**config.mk**
```make
export PLATFORM = asap7
export DESIGN_NAME = cube_move_history
export DESIGN_NICKNAME = d
export VERILOG_FILES = /design/src/rtl/cube_pkg.sv /design/src/rtl/cube_hist_ram.sv /design/src/rtl/cube_move_history.sv
export SDC_FILE = /design/constraint.sdc
export NUM_CORES = 1
export LEC_CHECK = 0
export ABC_AREA = 0
export BUFFER_PORTS_ARGS = -buffer_cell BUFx2_ASAP7_75t_R
export CAP_MARGIN = 20
export CORE_MARGIN = 1
export CORE_UTILIZATION = 46
export CORNER = BC
export DETAILED_ROUTE_END_ITERATION = 7
export PLACE_DENSITY_LB_ADDON = 0.12
export SYNTH_ARGS = -nofsm -noshare
export SYNTH_HDL_FRONTEND = slang
export SYNTH_SLANG_ARGS = --single-unit
```
**constraint.sdc**
```tcl
# times in ps, capacitances in fF
create_clock -name clk -period 280 [get_ports clk]
set_input_delay 56 -clock clk [delete_from_list [all_inputs] [get_ports clk]]
set_output_delay 56 -clock clk [all_outputs]
set_load 0.5 [all_outputs]
```
**src/rtl/cube_pkg.sv**
```systemverilog
// ----------------------------------------------------------------------------
// cube_pkg
// Shared types and helpers for the cube move history sequencer.
//   - face codes FACE_0..FACE_5 and NUM_FACES
//   - rotation codes as carried on the user/move interface
//   - move_t: 5-bit compact history entry {face, rot}
//   - rot_inverse / rot_to_qturns helpers
//   - FSM state and pending-operation enums
// No ports (package).
// ----------------------------------------------------------------------------
package cube_pkg;

   typedef enum logic [2:0] {
      FACE_0 = 3'd0,
      FACE_1 = 3'd1,
      FACE_2 = 3'd2,
      FACE_3 = 3'd3,
      FACE_4 = 3'd4,
      FACE_5 = 3'd5
   } face_e;

   localparam logic [2:0] NUM_FACES = 3'd6;

   typedef enum logic [1:0] {
      ROT_NONE = 2'b00,
      ROT_CW   = 2'b01,
      ROT_CCW  = 2'b10,
      ROT_DBL  = 2'b11
   } rot_e;

   typedef struct packed {
      logic [2:0] face;
      logic [1:0] rot;
   } move_t;

   typedef enum logic [1:0] {
      ST_IDLE,
      ST_FETCH,
      ST_ISSUE,
      ST_SCRAMBLE
   } state_e;

   // Which history operation the command in flight will commit.
   typedef enum logic [1:0] {
      OP_MOVE,
      OP_UNDO,
      OP_REDO
   } op_e;

   // Undoing a quarter turn means turning the other way; a half turn is
   // its own inverse.
   function automatic logic [1:0] rot_inverse(input logic [1:0] rot);
      case (rot)
         ROT_CW:  return ROT_CCW;
         ROT_CCW: return ROT_CW;
         default: return rot;
      endcase
   endfunction

   // Cube engine expects clockwise quarter-turn counts.
   function automatic logic [2:0] rot_to_qturns(input logic [1:0] rot);
      case (rot)
         ROT_CW:  return 3'd1;
         ROT_CCW: return 3'd3;
         ROT_DBL: return 3'd2;
         default: return 3'd0;
      endcase
   endfunction

endpackage

```
**src/rtl/cube_hist_ram.sv**
```systemverilog
// ----------------------------------------------------------------------------
// cube_hist_ram
// DEPTH x 5-bit move history storage. One write port, one read port with a
// registered (1-cycle) read. Contents are not reset.
// Ports:
//   clk      in   clock
//   wr_en    in   write strobe
//   wr_addr  in   write address
//   wr_data  in   move entry to store
//   rd_addr  in   read address, sampled every cycle
//   rd_data  out  entry at rd_addr from the previous cycle
// ----------------------------------------------------------------------------
module cube_hist_ram
   import cube_pkg::*;
#(
   parameter int DEPTH = 64,
   parameter int AW    = $clog2(DEPTH)
) (
   input  logic          clk,
   input  logic          wr_en,
   input  logic [AW-1:0] wr_addr,
   input  move_t         wr_data,
   input  logic [AW-1:0] rd_addr,
   output move_t         rd_data
);

   move_t mem [DEPTH];

   always_ff @(posedge clk) begin
      if (wr_en) begin
         mem[wr_addr] <= wr_data;
      end
      rd_data <= mem[rd_addr];
   end

endmodule

```
**src/rtl/cube_move_history.sv**
```systemverilog
// ----------------------------------------------------------------------------
// cube_move_history
// Move sequencer between user/scramble controls and the cube engine. Keeps a
// circular history of compact move codes for multi-level undo/redo, runs
// SCRAMBLE_LEN-move random scrambles, and issues one command at a time over
// a valid/ready handshake. move_count saturates at CNT_MAX.
// Optional build macro: CUBE_HIST_REDO_EN (enables redo; otherwise redo_req
// is ignored and redo_level is always 0).
// Ports:
//   clk, rst                  clock, synchronous active-high reset
//   move_req/face/rot         manual move request and its fields
//   undo_req, redo_req        history navigation pulses
//   scramble_req, clear_req   scramble start / history flush pulses
//   rand_face, rand_rot       random move source for scrambles
//   cmd_valid/face/rot        command to the cube engine (rot = quarter turns)
//   cmd_ready                 engine accepts the command
//   busy, scrambling          status
//   move_count                saturating user move counter
//   hist_level, redo_level    undoable / redoable entry counts
// ----------------------------------------------------------------------------
module cube_move_history
   import cube_pkg::*;
#(
   parameter int DEPTH        = 64,
   parameter int SCRAMBLE_LEN = 20,
   parameter int CNT_W        = 10,
   parameter int CNT_MAX      = 999,
   localparam int PW = $clog2(DEPTH),
   localparam int LW = PW + 1
) (
   input  logic             clk,
   input  logic             rst,
   input  logic             move_req,
   input  logic [2:0]       move_face,
   input  logic [1:0]       move_rot,
   input  logic             undo_req,
   input  logic             redo_req,
   input  logic             scramble_req,
   input  logic             clear_req,
   input  logic [2:0]       rand_face,
   input  logic [1:0]       rand_rot,
   output logic             cmd_valid,
   output logic [2:0]       cmd_face,
   output logic [2:0]       cmd_rot,
   input  logic             cmd_ready,
   output logic             busy,
   output logic             scrambling,
   output logic [CNT_W-1:0] move_count,
   output logic [LW-1:0]    hist_level,
   output logic [LW-1:0]    redo_level
);

`ifdef CUBE_HIST_REDO_EN
   localparam bit REDO_EN = 1'b1;
`else
   localparam bit REDO_EN = 1'b0;
`endif

   state_e           state_reg, state_next;
   op_e              op_reg, op_next;
   logic             cmd_valid_reg, cmd_valid_next;
   logic [2:0]       cmd_face_reg, cmd_face_next;
   logic [2:0]       cmd_rot_reg, cmd_rot_next;
   move_t            entry_reg, entry_next;
   logic [PW-1:0]    wr_ptr_reg, wr_ptr_next;
   logic [LW-1:0]    hist_level_reg, hist_level_next;
   logic [LW-1:0]    redo_level_reg, redo_level_next;
   logic [CNT_W-1:0] move_count_reg, move_count_next;
   logic [7:0]       scr_cnt_reg, scr_cnt_next;

   logic             ram_we;
   logic [PW-1:0]    rd_addr;
   move_t            rd_data;
   logic [2:0]       scr_face;
   logic [2:0]       scr_rot;
   logic [CNT_W-1:0] count_inc;
   logic [CNT_W-1:0] count_dec;

   cube_hist_ram #(.DEPTH(DEPTH), .AW(PW)) u_ram (
      .clk     (clk),
      .wr_en   (ram_we),
      .wr_addr (wr_ptr_reg),
      .wr_data (entry_reg),
      .rd_addr (rd_addr),
      .rd_data (rd_data)
   );

   // The read is launched in the request cycle so the entry is ready while
   // in FETCH; undo needs the newest entry, redo the one just past it.
   assign rd_addr = undo_req ? wr_ptr_reg - PW'(1) : wr_ptr_reg;

   assign scr_face = (rand_face >= NUM_FACES) ? rand_face - NUM_FACES : rand_face;

   always_comb begin
      case (rand_rot)
         2'b01:   scr_rot = 3'd3;
         2'b10:   scr_rot = 3'd2;
         default: scr_rot = 3'd1;
      endcase
   end

   assign count_inc = (move_count_reg == CNT_W'(CNT_MAX)) ? move_count_reg
                                                          : move_count_reg + CNT_W'(1);
   assign count_dec = (move_count_reg == '0) ? move_count_reg
                                             : move_count_reg - CNT_W'(1);

   always_comb begin
      state_next      = state_reg;
      op_next         = op_reg;
      cmd_valid_next  = cmd_valid_reg;
      cmd_face_next   = cmd_face_reg;
      cmd_rot_next    = cmd_rot_reg;
      entry_next      = entry_reg;
      wr_ptr_next     = wr_ptr_reg;
      hist_level_next = hist_level_reg;
      redo_level_next = redo_level_reg;
      move_count_next = move_count_reg;
      scr_cnt_next    = scr_cnt_reg;
      ram_we          = 1'b0;

      case (state_reg)
         ST_IDLE: begin
            if (clear_req) begin
               wr_ptr_next     = '0;
               hist_level_next = '0;
               redo_level_next = '0;
               move_count_next = '0;
            end else if (scramble_req) begin
               state_next      = ST_SCRAMBLE;
               wr_ptr_next     = '0;
               hist_level_next = '0;
               redo_level_next = '0;
               move_count_next = '0;
               scr_cnt_next    = '0;
               cmd_valid_next  = 1'b1;
               cmd_face_next   = scr_face;
               cmd_rot_next    = scr_rot;
            end else if (undo_req) begin
               if (hist_level_reg != '0) begin
                  state_next = ST_FETCH;
                  op_next    = OP_UNDO;
               end
            end else if (REDO_EN && redo_req) begin
               if (redo_level_reg != '0) begin
                  state_next = ST_FETCH;
                  op_next    = OP_REDO;
               end
            end else if (move_req) begin
               if (move_rot != ROT_NONE && move_face < NUM_FACES) begin
                  state_next     = ST_ISSUE;
                  op_next        = OP_MOVE;
                  entry_next     = '{face: move_face, rot: move_rot};
                  cmd_valid_next = 1'b1;
                  cmd_face_next  = move_face;
                  cmd_rot_next   = rot_to_qturns(move_rot);
               end
            end
         end

         ST_FETCH: begin
            state_next     = ST_ISSUE;
            cmd_valid_next = 1'b1;
            cmd_face_next  = rd_data.face;
            cmd_rot_next   = (op_reg == OP_UNDO) ? rot_to_qturns(rot_inverse(rd_data.rot))
                                                 : rot_to_qturns(rd_data.rot);
         end

         ST_ISSUE: begin
            if (cmd_valid_reg && cmd_ready) begin
               cmd_valid_next = 1'b0;
               state_next     = ST_IDLE;
               case (op_reg)
                  OP_MOVE: begin
                     ram_we          = 1'b1;
                     wr_ptr_next     = wr_ptr_reg + PW'(1);
                     redo_level_next = '0;
                     if (hist_level_reg != LW'(DEPTH)) begin
                        hist_level_next = hist_level_reg + LW'(1);
                     end
                     move_count_next = count_inc;
                  end
                  OP_UNDO: begin
                     wr_ptr_next     = wr_ptr_reg - PW'(1);
                     hist_level_next = hist_level_reg - LW'(1);
                     if (REDO_EN) begin
                        redo_level_next = redo_level_reg + LW'(1);
                     end
                     move_count_next = count_dec;
                  end
                  default: begin
                     wr_ptr_next     = wr_ptr_reg + PW'(1);
                     hist_level_next = hist_level_reg + LW'(1);
                     redo_level_next = redo_level_reg - LW'(1);
                     move_count_next = count_inc;
                  end
               endcase
            end
         end

         ST_SCRAMBLE: begin
            // Random fields are captured only when cmd_valid rises, so the
            // command stays stable while the engine stalls.
            if (!cmd_valid_reg) begin
               cmd_valid_next = 1'b1;
               cmd_face_next  = scr_face;
               cmd_rot_next   = scr_rot;
            end else if (cmd_ready) begin
               cmd_valid_next = 1'b0;
               scr_cnt_next   = scr_cnt_reg + 8'd1;
               if (scr_cnt_reg == 8'(SCRAMBLE_LEN - 1)) begin
                  state_next = ST_IDLE;
               end
            end
         end

         default: state_next = ST_IDLE;
      endcase
   end

   always_ff @(posedge clk) begin
      if (rst) begin
         state_reg      <= ST_IDLE;
         op_reg         <= OP_MOVE;
         cmd_valid_reg  <= 1'b0;
         cmd_face_reg   <= '0;
         cmd_rot_reg    <= '0;
         entry_reg      <= '0;
         wr_ptr_reg     <= '0;
         hist_level_reg <= '0;
         redo_level_reg <= '0;
         move_count_reg <= '0;
         scr_cnt_reg    <= '0;
      end else begin
         state_reg      <= state_next;
         op_reg         <= op_next;
         cmd_valid_reg  <= cmd_valid_next;
         cmd_face_reg   <= cmd_face_next;
         cmd_rot_reg    <= cmd_rot_next;
         entry_reg      <= entry_next;
         wr_ptr_reg     <= wr_ptr_next;
         hist_level_reg <= hist_level_next;
         redo_level_reg <= redo_level_next;
         move_count_reg <= move_count_next;
         scr_cnt_reg    <= scr_cnt_next;
      end
   end

   assign cmd_valid  = cmd_valid_reg;
   assign cmd_face   = cmd_face_reg;
   assign cmd_rot    = cmd_rot_reg;
   assign busy       = (state_reg != ST_IDLE);
   assign scrambling = (state_reg == ST_SCRAMBLE);
   assign move_count = move_count_reg;
   assign hist_level = hist_level_reg;
   assign redo_level = redo_level_reg;

endmodule

```
==> results.tsv <==
metric	value	unit
status	finished, final reports clean	
dr_wl_m4	619	um
ant_nets	0	
post_cts_resize_count	0	
syn_inst	2290	
finalHoldViolations	0	
finalNonFillerCells	2537	
synth-simple-area-share	26.2	%
die_w	27.1	um
cp_max_fo	47	
finalSetupTns	0	ps
diodes	0	
required	335	ps
dr.pass1.iters	5	
nNetsFinal	2312	
ys_ff_latch	377	
post_dp_cell_area	300	um^2
fin_crit_sh	99.6	%
io_pins	51	
worstMarginPinSlew	138	ps
power_density	15400	nW/um^2
post-place-cells	2500	
rsz0062_at_grt	false	
rr_startpoint	wr_ptr_reg[1]$_SDFFE_PP0P_	
holdCritPathClass	in2reg	
dp_slack	-3.29	ps
synth_compound_gate_area_share	27.4	%
peakVddDrop	5.44	mV
relSlewSlack	56.8	%
rows	92	
grt_max_degree	57	
grt.overflow.total	0	
io_buffers	48	
layout-drive-gt1-share	28.1	%
leakage	0.227	uW
worst_ep_arrival_time	334	ps
route.m3.wl	3.62	mm
syn_area	291	um^2
cts_setup_buffers	0	
cts_hold_buf	0	
r2r_cells	8	
syn_to_final_growth	6.57	%
clkTransAtPathRegs	14	ps
yosysUniqueCellTypes	36	
yosysSeqAreaShare	37.8	%
yosys_most_used_dff	DFFHQNx1	
dp_hpwl	5.01	mm
final_max_slew_viol_count	0	
root_buffer	BUFx8	
fp.dieH	27.1	um
final_cell_mix	DFFHQNx1 (371), AND3x1 (308), AOI21x1 (296)	
grt_pass1_wl	10.7	mm
cp-end-kind	register	
avgRoutedWirePerCell	2.84	um
coreArea	624	um^2
min_period	279	ps
synth_fp_nets	2310	
ys_warn_count	1	
whs_path_depth	2	
m2_length	2.83	mm
grt_util_all_layers	11.5	%
layout_setup_ws	0.986	ps
max-cap-violations	0	
cts_tree	done	
clk_latency	73	ps
skew	8.87	ps
drt-initial-drc-count	489	
critPathKind	reg2reg	
synth_comb_area_leader	compound AO/OA/AOI/OAI gates	
worstSetupStartpoint	wr_ptr_reg[1]$_SDFFE_PP0P_	
setup_viol	0	
num_vias	21325	
clock-sinks	377	
route.detailed.drc	0	
synthArstFlopShare	0	%
yosys.area_share.adder	0.140	%
critPathLaunchType	register	
total_power	4760	uW
yosys.area_share.xor_xnor	1.34	%
routed_wl	7.19	mm
avgSynthCellArea	0.127	um^2
grt_pass1_vias	18817	
gp_congestion	0.599	
hp-start	move_face[2]	
die-area	736	um^2
largest_register_ffs	320	
clockBufferDepth	3	
numCtsBuffers	21	
start_util	46.6	%
final_common_cell	DFFHQNx1	
htreeDepth	1	
via_per_inst	8.41	
max_freq	3580	MHz
finalInstanceArea	310	um^2
routing by layer:
layer  GRT usage, %  part of all wire [%]  up-vias
M4             1.84                   8.6      112
M1                -                     -     7995
M7                0                     0        -
M5             1.51                   1.7        0
M3             24.0                    50     1136
M2             28.0                    39    12082
M6                0                     0        0
cells in the mapped netlist (all sizes together) (3+ instances only):
library cell  count  area (um^2)
AND2            123         10.8
AND3            309         27.0
AND4             21         2.14
AND5             13         1.52
AO21             85         7.44
AO221            14         2.04
AO32             14         1.63
AOI21           296         34.5
AOI22             3        0.437
BUF             206         15.5
DFFHQN          377          110
INV             116         5.07
NAND2           205         17.9
NAND3             3        0.481
NOR2             47         4.11
OA21            119         12.1
OA211           124         14.5
OA22              6        0.875
OAI21            28         3.27
OAI22            14         2.04
OR2              24         2.10
OR3              97         8.49
OR4              11         1.12
OR5               3        0.350
XNOR2            17         2.77
XOR2              7         1.12
worst paths after layout:
check	endpoint	slack, ps
setup / recovery	u_ram.rd_data[0]$_DFF_P_	1
hold / removal	entry_reg[4]$_SDFFE_PP0P_	9
hold reg to reg	u_ram.mem[34][1]$_DFFE_PP_	35
setup reg to reg	u_ram.rd_data[0]$_DFF_P_	1
power breakdown:
| part | internal (uW) | switching, uW | total (uW) |
|---|---|---|---|
| registers | 2110 | 49.9 | 2160 |
| clock network | 942 | 750 | 1690 |
| logic | 411 | 494 | 906 |
worst max-delay path, stage by stage (launching register included):
cell,delay (ps)
DFFHQNx3,65
BUFx12f,23
BUFx12f,29
OA21x2,17
OR3x1,20
OA21x2,12
OA211x2,25
OR4x1,31
AOI22x1,12
per-stage QoR:
step	utilization, %	hold slack [ps]
after floorplan	-	34.0
after global placement	48.1	34.9
after detailed placement	48.1	35.1
after CTS	49.6	5.22
after global routing	49.7	3.30
final	49.7	8.84
cell type report:
| cell class | count | area [um^2] |
|---|---|---|
| tie | 1 | 0.0437 |
| inverter | 116 | 5.09 |
| multi-input combinational | 1590 | 160 |
| clock buffer | 33 | 9.24 |
| sequential | 377 | 110 |
| fill | 3120 | 314 |
| clock inverter | 4 | 0.321 |
| timing repair buffer | 185 | 18.2 |
| tap | 231 | 6.74 |
cell families (layout without fill, tap and decap cells):
family | count (synthesis) | count (layout)
and+or+nand+nor | 856 | 856
AOI/OAI and AO/OA | 708 | 708
DFF | 377 | 377
buffers and inverters | 322 | 338
xor gates and xnor gates | 24 | 24
adders and majority gates | 2 | 2
other | 1 | 1
Note: power is estimated with default switching activity, not from simulation.
